## config.mk

```make
export PLATFORM = ihp-sg13g2
export DESIGN_NAME = game_referee_flat
export DESIGN_NICKNAME = d
export VERILOG_FILES = /design/src/rtl/game_referee_if.sv /design/src/rtl/game_referee.sv /design/src/flat_wrapper.sv
export SDC_FILE = /design/constraint.sdc
export NUM_CORES = 1
export LEC_CHECK = 0
export BUFFER_PORTS_ARGS = -buffer_cell sg13g2_buf_2
export CORE_ASPECT_RATIO = 0.5
export CORE_MARGIN = 20
export CORE_UTILIZATION = 35
export CTS_BUF_LIST = sg13g2_buf_2
export CTS_CLUSTER_DIAMETER = 80
export DETAILED_ROUTE_END_ITERATION = 12
export SETUP_SLACK_MARGIN = 0.2
export SYNTH_ARGS = -nofsm -noshare
export SYNTH_HDL_FRONTEND = slang
export SYNTH_SLANG_ARGS = --single-unit
```

## constraint.sdc

```tcl
create_clock -name clk60MHz -period 3.1 [get_ports clk60MHz]
set_clock_uncertainty 0.05 [all_clocks]
set_input_delay 0.62 -clock clk60MHz [delete_from_list [all_inputs] [get_ports clk60MHz]]
set_output_delay 0.62 -clock clk60MHz [all_outputs]
set_load 0.05 [all_outputs]
```

## src/rtl/game_referee_if.sv

```systemverilog
// game_referee_if: bundles the round controls and the round-status outputs
// of game_referee. The master side drives start/hits/vsync and reads status.
interface game_referee_if;
   logic       start;
   logic       player_hit;
   logic       enemy_hit;
   logic       vsync;
   logic       win;
   logic       loose;
   logic       playing;
   logic [3:0] player_hp;
   logic [3:0] enemy_hp;
   logic [7:0] time_left;

   modport master (
      output start, player_hit, enemy_hit, vsync,
      input  win, loose, playing, player_hp, enemy_hp, time_left
   );

   modport slave (
      input  start, player_hit, enemy_hit, vsync,
      output win, loose, playing, player_hp, enemy_hp, time_left
   );
endinterface

```

## src/rtl/game_referee.sv

```systemverilog
// game_referee: round-outcome FSM (IDLE/PLAY/WIN/LOOSE) that tracks both
// hit-point counts and a vsync-derived second timer, and holds the result.
// Ports: clk60MHz, rst (sync, active-high), bus (game_referee_if.slave):
//   in  start, player_hit, enemy_hit, vsync
//   out win, loose, playing, player_hp[3:0], enemy_hp[3:0], time_left[7:0]
module game_referee #(
   parameter int HP_INIT        = 3,
   parameter int ROUND_SECONDS  = 60,
   parameter int FRAMES_PER_SEC = 60,
   parameter int RESULT_FRAMES  = 180
) (
   input  logic          clk60MHz,
   input  logic          rst,
   game_referee_if.slave bus
);
   typedef enum logic [1:0] {
      S_IDLE  = 2'd0,
      S_PLAY  = 2'd1,
      S_WIN   = 2'd2,
      S_LOOSE = 2'd3
   } state_t;

   localparam logic [3:0] HP0    = 4'(HP_INIT);
   localparam logic [7:0] T0     = 8'(ROUND_SECONDS);
   localparam logic [7:0] FPS_M1 = 8'(FRAMES_PER_SEC - 1);
   localparam logic [9:0] RF_M1  = 10'(RESULT_FRAMES - 1);

   state_t     state_q, state_d;
   logic [3:0] php_q, php_d;
   logic [3:0] ehp_q, ehp_d;
   logic [7:0] time_q, time_d;
   logic [7:0] frame_q, frame_d;
   logic [9:0] hold_q, hold_d;
   logic       vsync_d_q;
   logic       tick_q;

   // The edge is registered, so a frame tick acts one cycle after
   // the vsync rising edge is sampled.
   always_ff @(posedge clk60MHz) begin
      if (rst) begin
         state_q   <= S_IDLE;
         php_q     <= HP0;
         ehp_q     <= HP0;
         time_q    <= T0;
         frame_q   <= '0;
         hold_q    <= '0;
         vsync_d_q <= 1'b0;
         tick_q    <= 1'b0;
      end else begin
         state_q   <= state_d;
         php_q     <= php_d;
         ehp_q     <= ehp_d;
         time_q    <= time_d;
         frame_q   <= frame_d;
         hold_q    <= hold_d;
         vsync_d_q <= bus.vsync;
         tick_q    <= bus.vsync & ~vsync_d_q;
      end
   end

   always_comb begin
      state_d = state_q;
      php_d   = php_q;
      ehp_d   = ehp_q;
      time_d  = time_q;
      frame_d = frame_q;
      hold_d  = hold_q;
      unique case (state_q)
         S_IDLE: begin
            if (bus.start) begin
               state_d = S_PLAY;
               php_d   = HP0;
               ehp_d   = HP0;
               time_d  = T0;
               frame_d = '0;
            end
         end
         S_PLAY: begin
            if (bus.player_hit && php_q != 4'd0)
               php_d = php_q - 4'd1;
            if (bus.enemy_hit && ehp_q != 4'd0)
               ehp_d = ehp_q - 4'd1;
            if (tick_q) begin
               if (frame_q == FPS_M1) begin
                  frame_d = '0;
                  time_d  = time_q - 8'd1;
               end else begin
                  frame_d = frame_q + 8'd1;
               end
            end
            hold_d = '0;
            // Decided on next-state values: player death outranks
            // enemy death, which outranks the timeout; a tie loses.
            if (php_d == 4'd0)
               state_d = S_LOOSE;
            else if (ehp_d == 4'd0)
               state_d = S_WIN;
            else if (time_d == 8'd0)
               state_d = (php_d > ehp_d) ? S_WIN : S_LOOSE;
         end
         S_WIN, S_LOOSE: begin
            if (tick_q) begin
               if (hold_q == RF_M1)
                  state_d = S_IDLE;
               else
                  hold_d = hold_q + 10'd1;
            end
         end
         default: state_d = S_IDLE;
      endcase
   end

   assign bus.win       = (state_q == S_WIN);
   assign bus.loose     = (state_q == S_LOOSE);
   assign bus.playing   = (state_q == S_PLAY);
   assign bus.player_hp = php_q;
   assign bus.enemy_hp  = ehp_q;
   assign bus.time_left = time_q;
endmodule

```

## src/flat_wrapper.sv

```systemverilog
// flat-port wrapper written by rule: the top's interface ports become plain ports
module game_referee_flat 
#(
   parameter int HP_INIT        = 3,
   parameter int ROUND_SECONDS  = 60,
   parameter int FRAMES_PER_SEC = 60,
   parameter int RESULT_FRAMES  = 180
)
  (clk60MHz, rst, bus_start, bus_player_hit, bus_enemy_hit, bus_vsync, bus_win, bus_loose, bus_playing, bus_player_hp, bus_enemy_hp, bus_time_left);
  game_referee_if bus_i ();
  input  logic clk60MHz;
  input  logic rst;
  input wire logic [$bits(bus_i.start)-1:0] bus_start;
  input wire logic [$bits(bus_i.player_hit)-1:0] bus_player_hit;
  input wire logic [$bits(bus_i.enemy_hit)-1:0] bus_enemy_hit;
  input wire logic [$bits(bus_i.vsync)-1:0] bus_vsync;
  output wire logic [$bits(bus_i.win)-1:0] bus_win;
  output wire logic [$bits(bus_i.loose)-1:0] bus_loose;
  output wire logic [$bits(bus_i.playing)-1:0] bus_playing;
  output wire logic [$bits(bus_i.player_hp)-1:0] bus_player_hp;
  output wire logic [$bits(bus_i.enemy_hp)-1:0] bus_enemy_hp;
  output wire logic [$bits(bus_i.time_left)-1:0] bus_time_left;
  assign bus_i.start = bus_start;
  assign bus_i.player_hit = bus_player_hit;
  assign bus_i.enemy_hit = bus_enemy_hit;
  assign bus_i.vsync = bus_vsync;
  assign bus_win = bus_i.win;
  assign bus_loose = bus_i.loose;
  assign bus_playing = bus_i.playing;
  assign bus_player_hp = bus_i.player_hp;
  assign bus_enemy_hp = bus_i.enemy_hp;
  assign bus_time_left = bus_i.time_left;
  game_referee #(.HP_INIT(HP_INIT), .ROUND_SECONDS(ROUND_SECONDS), .FRAMES_PER_SEC(FRAMES_PER_SEC), .RESULT_FRAMES(RESULT_FRAMES)) u_core (.clk60MHz(clk60MHz), .rst(rst), .bus(bus_i));
endmodule
```

==> PnR_summary.wiki, run 1 <==
{| class="wikitable"
! Metric !! Value
|-
| Diode count || 0
|-
| Detailed-placement wirelength estimate || 5210 um
|-
| Critical path buffer and inverter count || 3
|-
| Post-Layout Cell Count || 320
|-
| Overall overflow remaining after global route || 0
|-
| Fraction of power spent switching nets || 22.2%
|-
| Max-capacitance violation count || 0
|-
| Final core utilization || 41.7%
|-
| Most used cells in the layout excluding fill and tap cells || 38 x sg13g2_dfrbpq_1, 38 x sg13g2_tiehi, 33 x sg13g2_nor2_1, 33 x sg13g2_buf_2, 25 x sg13g2_nand2_1
|-
| Flop pwr share || 69.1%
|-
| Power per cell area || 221 nW/um^2
|-
| Final routed wirelength across all metal layers || 6760 um
|-
| Source-to-sink clock delay at the later pin of the worst-skew pair || 250 ps
|-
| Critical path, cell by cell || inv_2, nand2_2, inv_1, buf_2
|-
| Largest net degree at the start of global routing || 9
|-
| Clock tree from TritonCTS || done
|-
| Count of buffers added by post-CTS timing repair for setup || 0
|-
| Worst hold margin || 184 ps
|-
| Number of buffers inserted by hold repair at cts || 0
|-
| Global-route total usage across every layer || 4.47%
|-
| Peak Freq || 0.561 GHz
|-
| Number of global-route vias before repair || 1803
|-
| Min Tclk post-route || 1780 ps
|-
| Share of layout cells above drive strength 1 || 13.8%
|-
| Nature of the critical path startpoint || register
|-
| Clock transition at the registers of the reported paths || 60 ps
|-
| Core area || 10700 sq um
|-
| Count of final setup violators || 0
|-
| Crit path kind || reg -> out
|-
| Total power || 0.984 mW
|-
| Post-synthesis cell area || 3900 sq um
|-
| Final-report hold violation count || 0
|-
| Avg Vias per Cell || 5.65
|-
| Chip height || 115 um
|-
| Critical path required time || 2430 ps
|-
| Combinational Power Share || 14.0%
|-
| Slew headroom || 86.8%
|-
| Max-fanout violation count || 0
|-
| P&R area growth vs syn || 14.3%
|-
| Setup slack of the critical path after layout || 1320 ps
|-
| Vias after detailed routing || 1807
|-
| Final cycle utilization of the critical path || 57.5%
|-
| # Taps || 0
|-
| TritonCTS Buffers || 9
|-
| Number of nets in the final layout || 326
|-
| CP Max Fanout || 8
|-
| Number of gates resized after CTS || 0
|-
| Clock sink count || 38
|-
| Summed negative setup slack over all endpoints || 0 ps
|-
| Die ar. || 21700 sq um
|-
| Cell area reported after detailed placement || 4360 sq um
|-
| Count of antenna-violating nets left after detailed routing || 0
|-
| Iteration-0 DRC count of the detailed router || 109
|-
| Worst-path cell with the longest stage delay || sg13g2_dfrbpq_1
|-
| Slew at the pin closest to its max-slew limit || 331 ps
|-
| Detailed-router iteration count before antenna repair || 4
|-
| Path category of the worst min-delay check || reg -> reg
|-
| Wire length of the first global-routing pass || 10900 um
|-
| Number of buffers between clock root and the deepest sink || 2
|-
| Leakage Power || 398 nW
|-
| DRC Markers || 0
|-
| Endpoint type of the worst setup path || output pin
|-
| Post-detailed-route wirelength per cell || 21.1 um
|-
| Number of H-tree levels || 3
|-
| Total non-filler cell area in the finished layout || 4450 sq um
|-
| Initial antenna violation count || 0
|-
| Synthesized area per cell || 15.8 sq um
|-
| Yosys cell types || 35
|-
| Psw || 0.218 mW
|-
| Crit path arrival time || 1110 ps
|-
| Int Pwr || 0.765 mW
|-
| Clock group share of total power || 16.9%
|-
| Starting utilization of the core area || 36.5%
|-
| Boundary Pins || 25
|-
| Number of fill cells in the layout || 691
|-
| Number of register bits inferred by synthesis || 38
|-
| Number of buffer cells added on primary ports || 24
|-
| Pre-CTS setup slack || 1420 ps
|-
| Final Max Tran Viols || 0
|-
| Clock root cell || sg13g2_buf_2
|-
| Gate count of the mapped netlist || 246
|-
| Stage delay of the slowest cell on the critical path || 270 ps
|-
| Status || finished, final reports clean
|-
| Number of placed instances with taps included || 309
|-
| Final weighted congestion in routability-driven placement || 0.468
|-
| Setup repair after global routing missed its margin || false
|-
| Num rows || 19
|-
| Ys Warns || 1
|-
| Die boundary width || 189 um
|-
| Maximum ir drop on the vdd rail || 1.23 mV
|-
| Sequential-to-total area share from yosys stat || 47.8%
|-
| Largest delay share family, worst path || buffers and inverters
|}
-- worst paths after layout --
kind	slack, ps	to	cells after the start	from
worst max-delay path	1320	bus_playing	4	u_core.state_q[1]
worst min-delay path	180	u_core.tick_q	1	u_core.vsync_d_q
worst max register to register	1630	u_core.frame_q[7]	8	u_core.state_q[0]
worst min register to register	180	u_core.tick_q	1	u_core.vsync_d_q
-- power groups by stage --
stage	Sequential [mW]	Clock [mW]	Combinational, mW
3_5_place_dp	0.691	0	0.136
5_1_grt	0.681	0.191	0.152
2_1_floorplan	0.702	0	0.0935
3_3_place_gp	0.691	0	0.134
6_report	0.680	0.166	0.138
4_1_cts	0.680	0.173	0.137
-- state kept, by name (all words and copies together) (netlist names) --
| signal | count |
|---|---|
| u_core.vsync_d_q | 1 |
| u_core.hold_q | 10 |
| u_core.bus.time_left | 8 |
| u_core.tick_q | 1 |
| u_core.bus.player_hp | 4 |
| u_core.state_q | 2 |
| u_core.bus.enemy_hp | 4 |
| u_core.frame_q | 8 |
-- cells by family after synthesis --
logic type,Yosys count,synth area share [%]
AND/OR/NAND/NOR,136,31.3
flip-flops,38,47.8
AO/OA/AOI/OAI,36,9.31
XOR/XNOR,16,5.96
buffers and inverters,14,3.17
multiplexers,5,2.33
other,1,0.186
-- cells in the mapped netlist --
cell              n  area (sq um)
sg13g2_o21ai_1   11          99.8
sg13g2_nand2b_1  11          99.8
sg13g2_tiehi      1          7.26
sg13g2_inv_2      1          7.26
sg13g2_mux2_1     5          90.7
sg13g2_a21oi_1   10          90.7
sg13g2_nor4_2     1          21.8
sg13g2_xor2_1     8           116
sg13g2_or2_1      1          9.07
sg13g2_nor4_1     6          65.3
sg13g2_nor3_2     2          32.7
sg13g2_buf_8      2          47.2
sg13g2_nand2_1   25           181
sg13g2_dfrbpq_1  38          1860
sg13g2_a21oi_2    1          14.5
sg13g2_or3_1      2          25.4
sg13g2_nand2_2    3          32.7
sg13g2_and3_1     1          12.7
sg13g2_nand2b_2   1          14.5
sg13g2_a22oi_1   11           119
sg13g2_and4_1     2          29.0
sg13g2_and2_1    10          90.7
sg13g2_a21o_1     3          38.1
sg13g2_or4_1      1          14.5
sg13g2_inv_1      7          38.1
sg13g2_nor2_2     2          21.8
sg13g2_buf_2      1          9.07
sg13g2_nand3b_1   1          12.7
sg13g2_nor2_1    33           240
sg13g2_buf_1      3          21.8
sg13g2_nand3_1   10          90.7
sg13g2_nor2b_1    5          45.4
sg13g2_nand4_1    3          32.7
sg13g2_nor3_1    16           145
sg13g2_xnor2_1    8           116
-- final cells by class --
| type | instances | area, sq um | share of cell area (%) |
|---|---|---|---|
| Clock buffer | 9 | 81.6 | 1.83 |
| Tie cell | 38 | 276 | 6.19 |
| Multi-Input combinational cell | 193 | 1900 | 42.7 |
| Timing Repair Buffer | 32 | 276 | 6.19 |
| Sequential cell | 38 | 1860 | 41.8 |
| Clock inverter | 2 | 10.9 | 0.244 |
| Inverter | 8 | 45.4 | 1.02 |
-- layer usage --
| layer | share of wire [%] | wire length [um] | vias to the layer above | global-route usage (%) |
|---|---|---|---|---|
| Metal1 | - | - | 982 | - |
| Metal3 | 44 | 2950 | 25 | 6.94 |
| Metal4 | 1.1 | 72 | 0 | 0 |
| Metal5 | 0 | 0 | - | 0 |
| Metal2 | 55 | 3740 | 800 | 11.6 |
Note: power is estimated with default switching activity, not from simulation.
==> run 2: changes to the inputs <==
==> constraint.sdc (replaced) <==
create_clock -name clk60MHz -period 1.45 [get_ports clk60MHz]
set_clock_uncertainty 0.05 [all_clocks]
set_input_delay 0.29 -clock clk60MHz [delete_from_list [all_inputs] [get_ports clk60MHz]]
set_output_delay 0.29 -clock clk60MHz [all_outputs]
set_load 0.05 [all_outputs]
==> PnR_summary.wiki, run 2 (synthesis gave the netlist of run 1 again) <==
{| class="wikitable"
! Metric !! Value
|-
| Critical path required time || 1540 ps (was 2430 ps)
|-
| Max-fanout violation count || 0 (unchanged)
|-
| Int Pwr || 1.67 mW (was 0.765 mW)
|-
| Count of final setup violators || 0 (unchanged)
|-
| Final routed wirelength across all metal layers || 7200 um (was 6760 um)
|-
| Avg Vias per Cell || 5.53 (was 5.65)
|-
| Flop pwr share || 67.7% (was 69.1%)
|-
| Final cycle utilization of the critical path || 86.1%
|-
| Max-capacitance violation count || 0 (unchanged)
|-
| Crit path arrival time || 1340 ps (was 1110 ps)
|-
| Combinational Power Share || 15.8% (was 14.0%)
|-
| Final Max Tran Viols || 0 (unchanged)
|-
| Diode count || 0 (unchanged)
|-
| Final-report hold violation count || 0 (unchanged)
|-
| Global-route total usage across every layer || 4.52% (was 4.47%)
|-
| Final core utilization || 44.7% (was 41.7%)
|-
| Sum of Metal3 wire segment lengths after detailed routing || 3060 um (was 2950 um)
|-
| CP Max Fanout || 4 (was 8)
|-
| WL Metal2 || 3940 um (was 3740 um)
|-
| Startpoint of the worst register-to-register path || u_core.frame_q[6] (was u_core.state_q[0])
|-
| Setup repair after global routing missed its margin || true (was false)
|-
| TritonCTS Buffers || 9 (unchanged)
|-
| Share of layout cells above drive strength 1 || 22.0% (was 13.8%)
|-
| Clock tree from TritonCTS || done (unchanged)
|-
| Fraction of power spent switching nets || 22.5% (was 22.2%)
|-
| Register with the most flip-flops || u_core.hold_q (unchanged)
|-
| Slew at the pin closest to its max-slew limit || 257 ps (was 331 ps)
|-
| Post-detailed-route wirelength per cell || 20.9 um (was 21.1 um)
|-
| Iteration-0 DRC count of the detailed router || 97 (was 109)
|-
| Number of global-route vias before repair || 1915 (was 1803)
|-
| Power per cell area || 451 nW/um^2 (was 221 nW/um^2)
|-
| Detailed-placement wirelength estimate || 5180 um (was 5210 um)
|-
| Number of H-tree levels || 3 (unchanged)
|-
| P&R area growth vs syn || 22.5% (was 14.3%)
|-
| Psw || 0.485 mW (was 0.218 mW)
|-
| Number of placed instances with taps included || 315 (was 309)
|-
| Die boundary width || 189 um (unchanged)
|-
| # Taps || 0 (unchanged)
|-
| Hold worst-path end || u_core.vsync_d_q (was u_core.tick_q)
|-
| Wire length of the first global-routing pass || 11300 um (was 10900 um)
|-
| Endpoint type of the worst setup path || register (was output pin)
|-
| Worst-path cell with the longest stage delay || sg13g2_dfrbpq_1 (unchanged)
|-
| Min Tclk post-route || 1250 ps
|-
| Final weighted congestion in routability-driven placement || 0.462 (was 0.468)
|-
| Initial antenna violation count || 0 (unchanged)
|-
| Clock group share of total power || 16.4% (was 16.9%)
|-
| Startpoint of the worst hold path || bus_vsync (was u_core.vsync_d_q)
|-
| Crit path kind || reg -> reg (was reg -> out)
|-
| Overall overflow remaining after global route || 0 (unchanged)
|-
| Boundary Pins || 25 (unchanged)
|-
| Leading cell type in the layout, fill and taps excluded || sg13g2_tiehi
|-
| Clock sink count || 38 (unchanged)
|-
| Highest metal layer with signal wires || Metal4 (unchanged)
|-
| Peak Freq || 0.801 GHz
|-
| Num rows || 19 (unchanged)
|-
| Setup slack of the critical path after layout || 202 ps (was 1320 ps)
|-
| Status || finished, final reports clean (unchanged)
|-
| Nature of the critical path startpoint || register (unchanged)
|-
| R2R cell count || 8 (unchanged)
|-
| Die ar. || 21700 sq um (unchanged)
|-
| Largest delay share family, worst path || simple AND/OR/NAND/NOR gates (was buffers and inverters)
|-
| Routed length on Metal4 || 194 um (was 72 um)
|-
| Summed negative setup slack over all endpoints || 0 ps (unchanged)
|-
| Count of antenna-violating nets left after detailed routing || 0 (unchanged)
|-
| Leakage Power || 384 nW (was 398 nW)
|-
| Number of buffers inserted by hold repair at cts || 0 (unchanged)
|-
| Chip height || 115 um (unchanged)
|-
| Most used cells in the layout excluding fill and tap cells || 38 x sg13g2_tiehi, 36 x sg13g2_buf_2, 30 x sg13g2_nor2_1 (was 38 x sg13g2_dfrbpq_1, 38 x sg13g2_tiehi, 33 x sg13g2_nor2_1, 33 x sg13g2_buf_2, 25 x sg13g2_nand2_1)
|-
| Flip-flop count of the largest register after layout || 10 (unchanged)
|-
| Largest net degree at the start of global routing || 9 (unchanged)
|-
| Pre-CTS setup slack || 103 ps (was 1420 ps)
|-
| Reg2reg setup slack || 200 ps (was 1630 ps)
|-
| Detailed-router iteration count before antenna repair || 4 (unchanged)
|-
| Clock transition at the registers of the reported paths || 60 ps (about the same)
|-
| Number of nets in the final layout || 351 (was 326)
|-
| Starting utilization of the core area || 36.5% (unchanged)
|-
| Clock root cell || sg13g2_buf_2 (unchanged)
|-
| Source-to-sink clock delay at the later pin of the worst-skew pair || 250 ps (about the same)
|-
| Maximum ir drop on the vdd rail || 6.67 mV (was 1.23 mV)
|-
| Critical register-to-register path endpoint || u_core.bus.time_left[6] (was u_core.frame_q[7])
|-
| Stage delay of the slowest cell on the critical path || 200 ps (was 270 ps)
|-
| Path category of the worst min-delay check || in -> reg (was reg -> reg)
|-
| Slew headroom || 89.7% (was 86.8%)
|-
| Post-Layout Cell Count || 345 (was 320)
|-
| Number of buffers between clock root and the deepest sink || 2 (unchanged)
|-
| Number of stages on the worst hold path || 2 (was 1)
|-
| Critical path, cell by cell || or2_1, nor4_2, buf_2, nand2_2, nor3_2, mux2_1, a22oi_1, nor2_1 (was inv_2, nand2_2, inv_1, buf_2)
|-
| Vias after detailed routing || 1908 (was 1807)
|-
| Critical path buffer and inverter count || 1 (was 3)
|-
| Number of buffer cells added on primary ports || 24 (unchanged)
|-
| Core area || 10700 sq um (unchanged)
|-
| DRC Markers || 0 (unchanged)
|}
## run 2: changes by cell type in the layout (fill, tap and decap cells not counted), moves of 4 or more
cell / previous run / this run
sg13g2_nor3_2: 2 / 6
sg13g2_nor3_1: 16 / 12
sg13g2_buf_1: 8 / 29
sg13g2_dfrbpq_1: 38 / 28
sg13g2_dfrbpq_2: 0 / 10
## run 2: worst max-delay path by stage
stage,endpoint,cells after the start,startpoint
floorplan,u_core.state_q[0],7,u_core.bus.enemy_hp[0]
global route,u_core.hold_q[2],7,u_core.hold_q[1]
global placement,u_core.frame_q[7],8,bus_start
detailed placement,u_core.state_q[0],7,u_core.frame_q[3]
CTS,u_core.state_q[0],8,u_core.frame_q[4]
finish,u_core.bus.time_left[6],8,u_core.frame_q[6]
## run 2: final cells by class
| cell class | instances | area (sq um) |
|---|---|---|
| Clock inverter | 2 | 10.9 |
| Multi-Input combinational cell | 193 | 2000 |
| Tie cell | 38 | 276 |
| Inverter | 8 | 47.2 |
| Timing Repair Buffer | 57 | 479 |
| Clock buffer | 9 | 81.6 |
| Sequential cell | 38 | 1880 |
| Fill cell | 665 | 5910 |
## run 2: worst register-to-register path, stage by stage (launching register included)
cell and delay (ps):
sg13g2_dfrbpq_1 200, sg13g2_or2_1 130, sg13g2_nor4_2 140, sg13g2_buf_2 140, sg13g2_nand2_2 90, sg13g2_nor3_2 90
sg13g2_mux2_1 180, sg13g2_a22oi_1 80, sg13g2_nor2_1 40
## run 2: layer usage
layer / track usage (%) / up-vias
Metal5: 0 / -
Metal4: 0.0878 / 0
Metal2: 11.4 / 842
Metal3: 7.24 / 29
Metal1: - / 1037
## run 2: power by group through the flow
stage	Clock (mW)	Combinational [mW]	Sequential (mW)
2_1_floorplan	0	0.201	1.50
3_3_place_gp	0	0.303	1.47
3_5_place_dp	0	0.306	1.48
4_1_cts	0.373	0.310	1.45
5_1_grt	0.414	0.375	1.46
6_report	0.354	0.341	1.46
## run 2: stage by stage
step | area, sq um | hold slack (ps) | total power, mW
5_1_grt | 4770 | 113 | 2.24
4_1_cts | 4570 | 135 | 2.13
3_3_place_gp | 4410 | 169 | 1.78
6_report | 4770 | 151 | 2.15
2_1_floorplan | 4170 | 164 | 1.70
3_5_place_dp | 4410 | 172 | 1.78
## run 2: repair_timing
item	in CTS	in global routing
setup buffers	5	14
setup endpoints to repair	19	25
pin swaps	7	16
gates cloned	0	0
resized for setup	9	21
==> run 3: changes to the inputs <==
--- a/config.mk
+++ b/config.mk
@@ -8,7 +8,7 @@
 export BUFFER_PORTS_ARGS = -buffer_cell sg13g2_buf_2
 export CORE_ASPECT_RATIO = 0.5
 export CORE_MARGIN = 20
-export CORE_UTILIZATION = 35
+export CORE_UTILIZATION = 38
 export CTS_BUF_LIST = sg13g2_buf_2
 export CTS_CLUSTER_DIAMETER = 80
 export DETAILED_ROUTE_END_ITERATION = 12
==> PnR_summary.wiki, run 3 (synthesis gave the netlist of run 1 again) <==
{| class="wikitable"
! Metric !! Value
|-
| Status || finished, final reports clean (unchanged)
|-
| Flop pwr share || 66.9% (was 67.7%)
|-
| Slew at the pin closest to its max-slew limit || 283 ps (was 257 ps)
|-
| Worst-path cell with the longest stage delay || sg13g2_dfrbpq_2 (was sg13g2_dfrbpq_1)
|-
| Crit path arrival time || 1360 ps (was 1340 ps)
|-
| CP Max Fanout || 5 (was 4)
|-
| Boundary Pins || 25 (unchanged)
|-
| Crit path kind || reg -> reg (unchanged)
|-
| WL Metal2 || 3910 um (was 3940 um)
|-
| Iteration-0 DRC count of the detailed router || 130 (was 97)
|-
| Die ar. || 20400 sq um (was 21700 sq um)
|-
| Avg Vias per Cell || 5.61 (was 5.53)
|-
| Int Pwr || 1.68 mW (was 1.67 mW)
|-
| Fraction of power spent switching nets || 22.5% (about the same)
|-
| Final weighted congestion in routability-driven placement || 0.471 (was 0.462)
|-
| Psw || 0.489 mW (was 0.485 mW)
|-
| Final core utilization || 50.2% (was 44.7%)
|-
| DRC Markers || 0 (unchanged)
|-
| Final Max Tran Viols || 0 (unchanged)
|-
| Stage delay of the slowest cell on the critical path || 210 ps (was 200 ps)
|-
| Flip-flop count of the largest register after layout || 10 (unchanged)
|-
| Leakage Power || 321 nW (was 384 nW)
|-
| Number of H-tree levels || 3 (unchanged)
|-
| Global-route total usage across every layer || 4.83% (was 4.52%)
|-
| Endpoint type of the worst setup path || register (unchanged)
|-
| Vias after detailed routing || 1979 (was 1908)
|-
| Post-detailed-route wirelength per cell || 21.0 um (was 20.9 um)
|-
| Register with the most flip-flops || u_core.hold_q (unchanged)
|-
| Count of antenna-violating nets left after detailed routing || 0 (unchanged)
|-
| Final cycle utilization of the critical path || 88.2% (was 86.1%)
|-
| Number of buffers between clock root and the deepest sink || 2 (unchanged)
|-
| Diode count || 0 (unchanged)
|-
| Core area || 9700 sq um (was 10700 sq um)
|-
| Peak Freq || 0.782 GHz (was 0.801 GHz)
|-
| Detailed-router iteration count before antenna repair || 4 (unchanged)
|-
| Largest net degree at the start of global routing || 9 (unchanged)
|-
| Final routed wirelength across all metal layers || 7410 um (was 7200 um)
|-
| TritonCTS Buffers || 9 (unchanged)
|-
| Critical path, cell by cell || nor4_2, nand4_1, buf_2, nand3_1, nand2_2, buf_8, o21ai_1, a22oi_1, nor2_1 (was or2_1, nor4_2, buf_2, nand2_2, nor3_2, mux2_1, a22oi_1, nor2_1)
|-
| Critical path required time || 1530 ps (was 1540 ps)
|-
| Clock sink count || 38 (unchanged)
|-
| Share of layout cells above drive strength 1 || 22.7% (was 22.0%)
|-
| Max-fanout violation count || 0 (unchanged)
|-
| Initial antenna violation count || 0 (unchanged)
|-
| Summed negative setup slack over all endpoints || 0 ps (unchanged)
|-
| Number of buffers inserted by hold repair at cts || 0 (unchanged)
|-
| Die boundary width || 183 um (was 189 um)
|-
| Clock tree from TritonCTS || done (unchanged)
|-
| # Taps || 0 (unchanged)
|-
| Detailed-placement wirelength estimate || 5290 um (was 5180 um)
|-
| Final-report hold violation count || 0 (unchanged)
|-
| Most used cells in the layout excluding fill and tap cells || 39 x sg13g2_buf_2, 38 x sg13g2_tiehi, 32 x sg13g2_buf_1 (was 38 x sg13g2_tiehi, 36 x sg13g2_buf_2, 30 x sg13g2_nor2_1)
|-
| Sum of Metal3 wire segment lengths after detailed routing || 3180 um (was 3060 um)
|-
| Routed length on Metal4 || 313 um (was 194 um)
|-
| Slew headroom || 88.7% (was 89.7%)
|-
| Clock root cell || sg13g2_buf_2 (unchanged)
|-
| Maximum ir drop on the vdd rail || 6.80 mV (was 6.67 mV)
|-
| Nature of the critical path startpoint || register (unchanged)
|-
| Min Tclk post-route || 1280 ps (was 1250 ps)
|-
| Source-to-sink clock delay at the later pin of the worst-skew pair || 250 ps (about the same)
|-
| Starting utilization of the core area || 40.2% (was 36.5%)
|-
| Setup repair after global routing missed its margin || true (unchanged)
|-
| Max-capacitance violation count || 0 (unchanged)
|-
| Number of nets in the final layout || 359 (was 351)
|-
| Overall overflow remaining after global route || 0 (unchanged)
|-
| Leading cell type in the layout, fill and taps excluded || sg13g2_buf_2 (was sg13g2_tiehi)
|-
| Power per cell area || 446 nW/um^2 (was 451 nW/um^2)
|-
| Clock group share of total power || 16.2% (was 16.4%)
|-
| Clock transition at the registers of the reported paths || 60 ps (about the same)
|-
| Path category of the worst min-delay check || in -> reg (unchanged)
|-
| Wire length of the first global-routing pass || 11200 um (was 11300 um)
|-
| Number of buffer cells added on primary ports || 24 (unchanged)
|-
| Chip height || 112 um (was 115 um)
|-
| Number of global-route vias before repair || 1914 (was 1915)
|-
| Num rows || 18 (was 19)
|-
| Combinational Power Share || 16.8% (was 15.8%)
|-
| P&R area growth vs syn || 25.0% (was 22.5%)
|-
| Largest delay share family, worst path || simple AND/OR/NAND/NOR gates (unchanged)
|-
| Count of final setup violators || 0 (unchanged)
|-
| Critical path buffer and inverter count || 2 (was 1)
|}
## run 3: changes by cell type in the layout (fill, tap and decap cells not counted), sizes merged
cell,before,now
buf,66,74
## run 3: power by group through the flow
stage / clock [mW] / combinational [mW] / sequential [mW]
after floorplan: 0 / 0.201 / 1.50
after global placement: 0 / 0.303 / 1.47
after detailed placement: 0 / 0.308 / 1.47
after CTS: 0.372 / 0.329 / 1.45
after global routing: 0.414 / 0.401 / 1.45
final: 0.353 / 0.366 / 1.45
## run 3: path summary, 6_finish.rpt
check | startpoint | endpoint | slack (ps) | depth (start not counted)
setup / recovery | u_core.hold_q[2] | u_core.hold_q[8] | 170 | 9
hold / removal | bus_vsync | u_core.vsync_d_q | 160 | 2
setup reg to reg | u_core.hold_q[2] | u_core.hold_q[8] | 170 | 9
hold reg to reg | u_core.vsync_d_q | u_core.tick_q | 180 | 1
## run 3: area by class of cell
class / count / area (sq um)
clock inverter: 2 / 10.9
inverter: 8 / 50.8
timing repair buffer: 65 / 575
fill: 570 / 4830
multi-input combinational: 193 / 1990
clock buffer: 9 / 81.6
sequential: 38 / 1890
tie: 38 / 276
## run 3: through the flow
step           hold slack, ps  area (sq um)  worst slack, ps  total power, mW  cells
2_1_floorplan             164          4170              226             1.70    283
3_3_place_gp              169          4420              123             1.77    317
3_5_place_dp              174          4420             81.3             1.78    317
4_1_cts                   140          4640              175             2.15    338
5_1_grt                   121          4870             76.7             2.27    353
6_report                  159          4870              171             2.17    353
## run 3: timing repair
item,in CTS,in global routing
pin swaps,9,16
resized for setup,15,22
endpoints found under the setup margin,15,32
setup buffers,10,15
## run 3: worst reg2reg max path, delay by kind of cell (launching register included)
kind	cells	stage delay, ps
AND/OR/NAND/NOR	5	540
flip-flops	1	210
AO/OA/AOI/OAI	2	120
buffers and inverters	2	230
## run 3: layer usage
| metal | part of all wire [%] | global-route usage, % | vias to the layer above |
|---|---|---|---|
| Metal5 | 0 | 0 | - |
| Metal4 | 4.2 | 0 | 0 |
| Metal3 | 43 | 7.72 | 48 |
| Metal2 | 53 | 12.2 | 881 |
| Metal1 | - | - | 1050 |
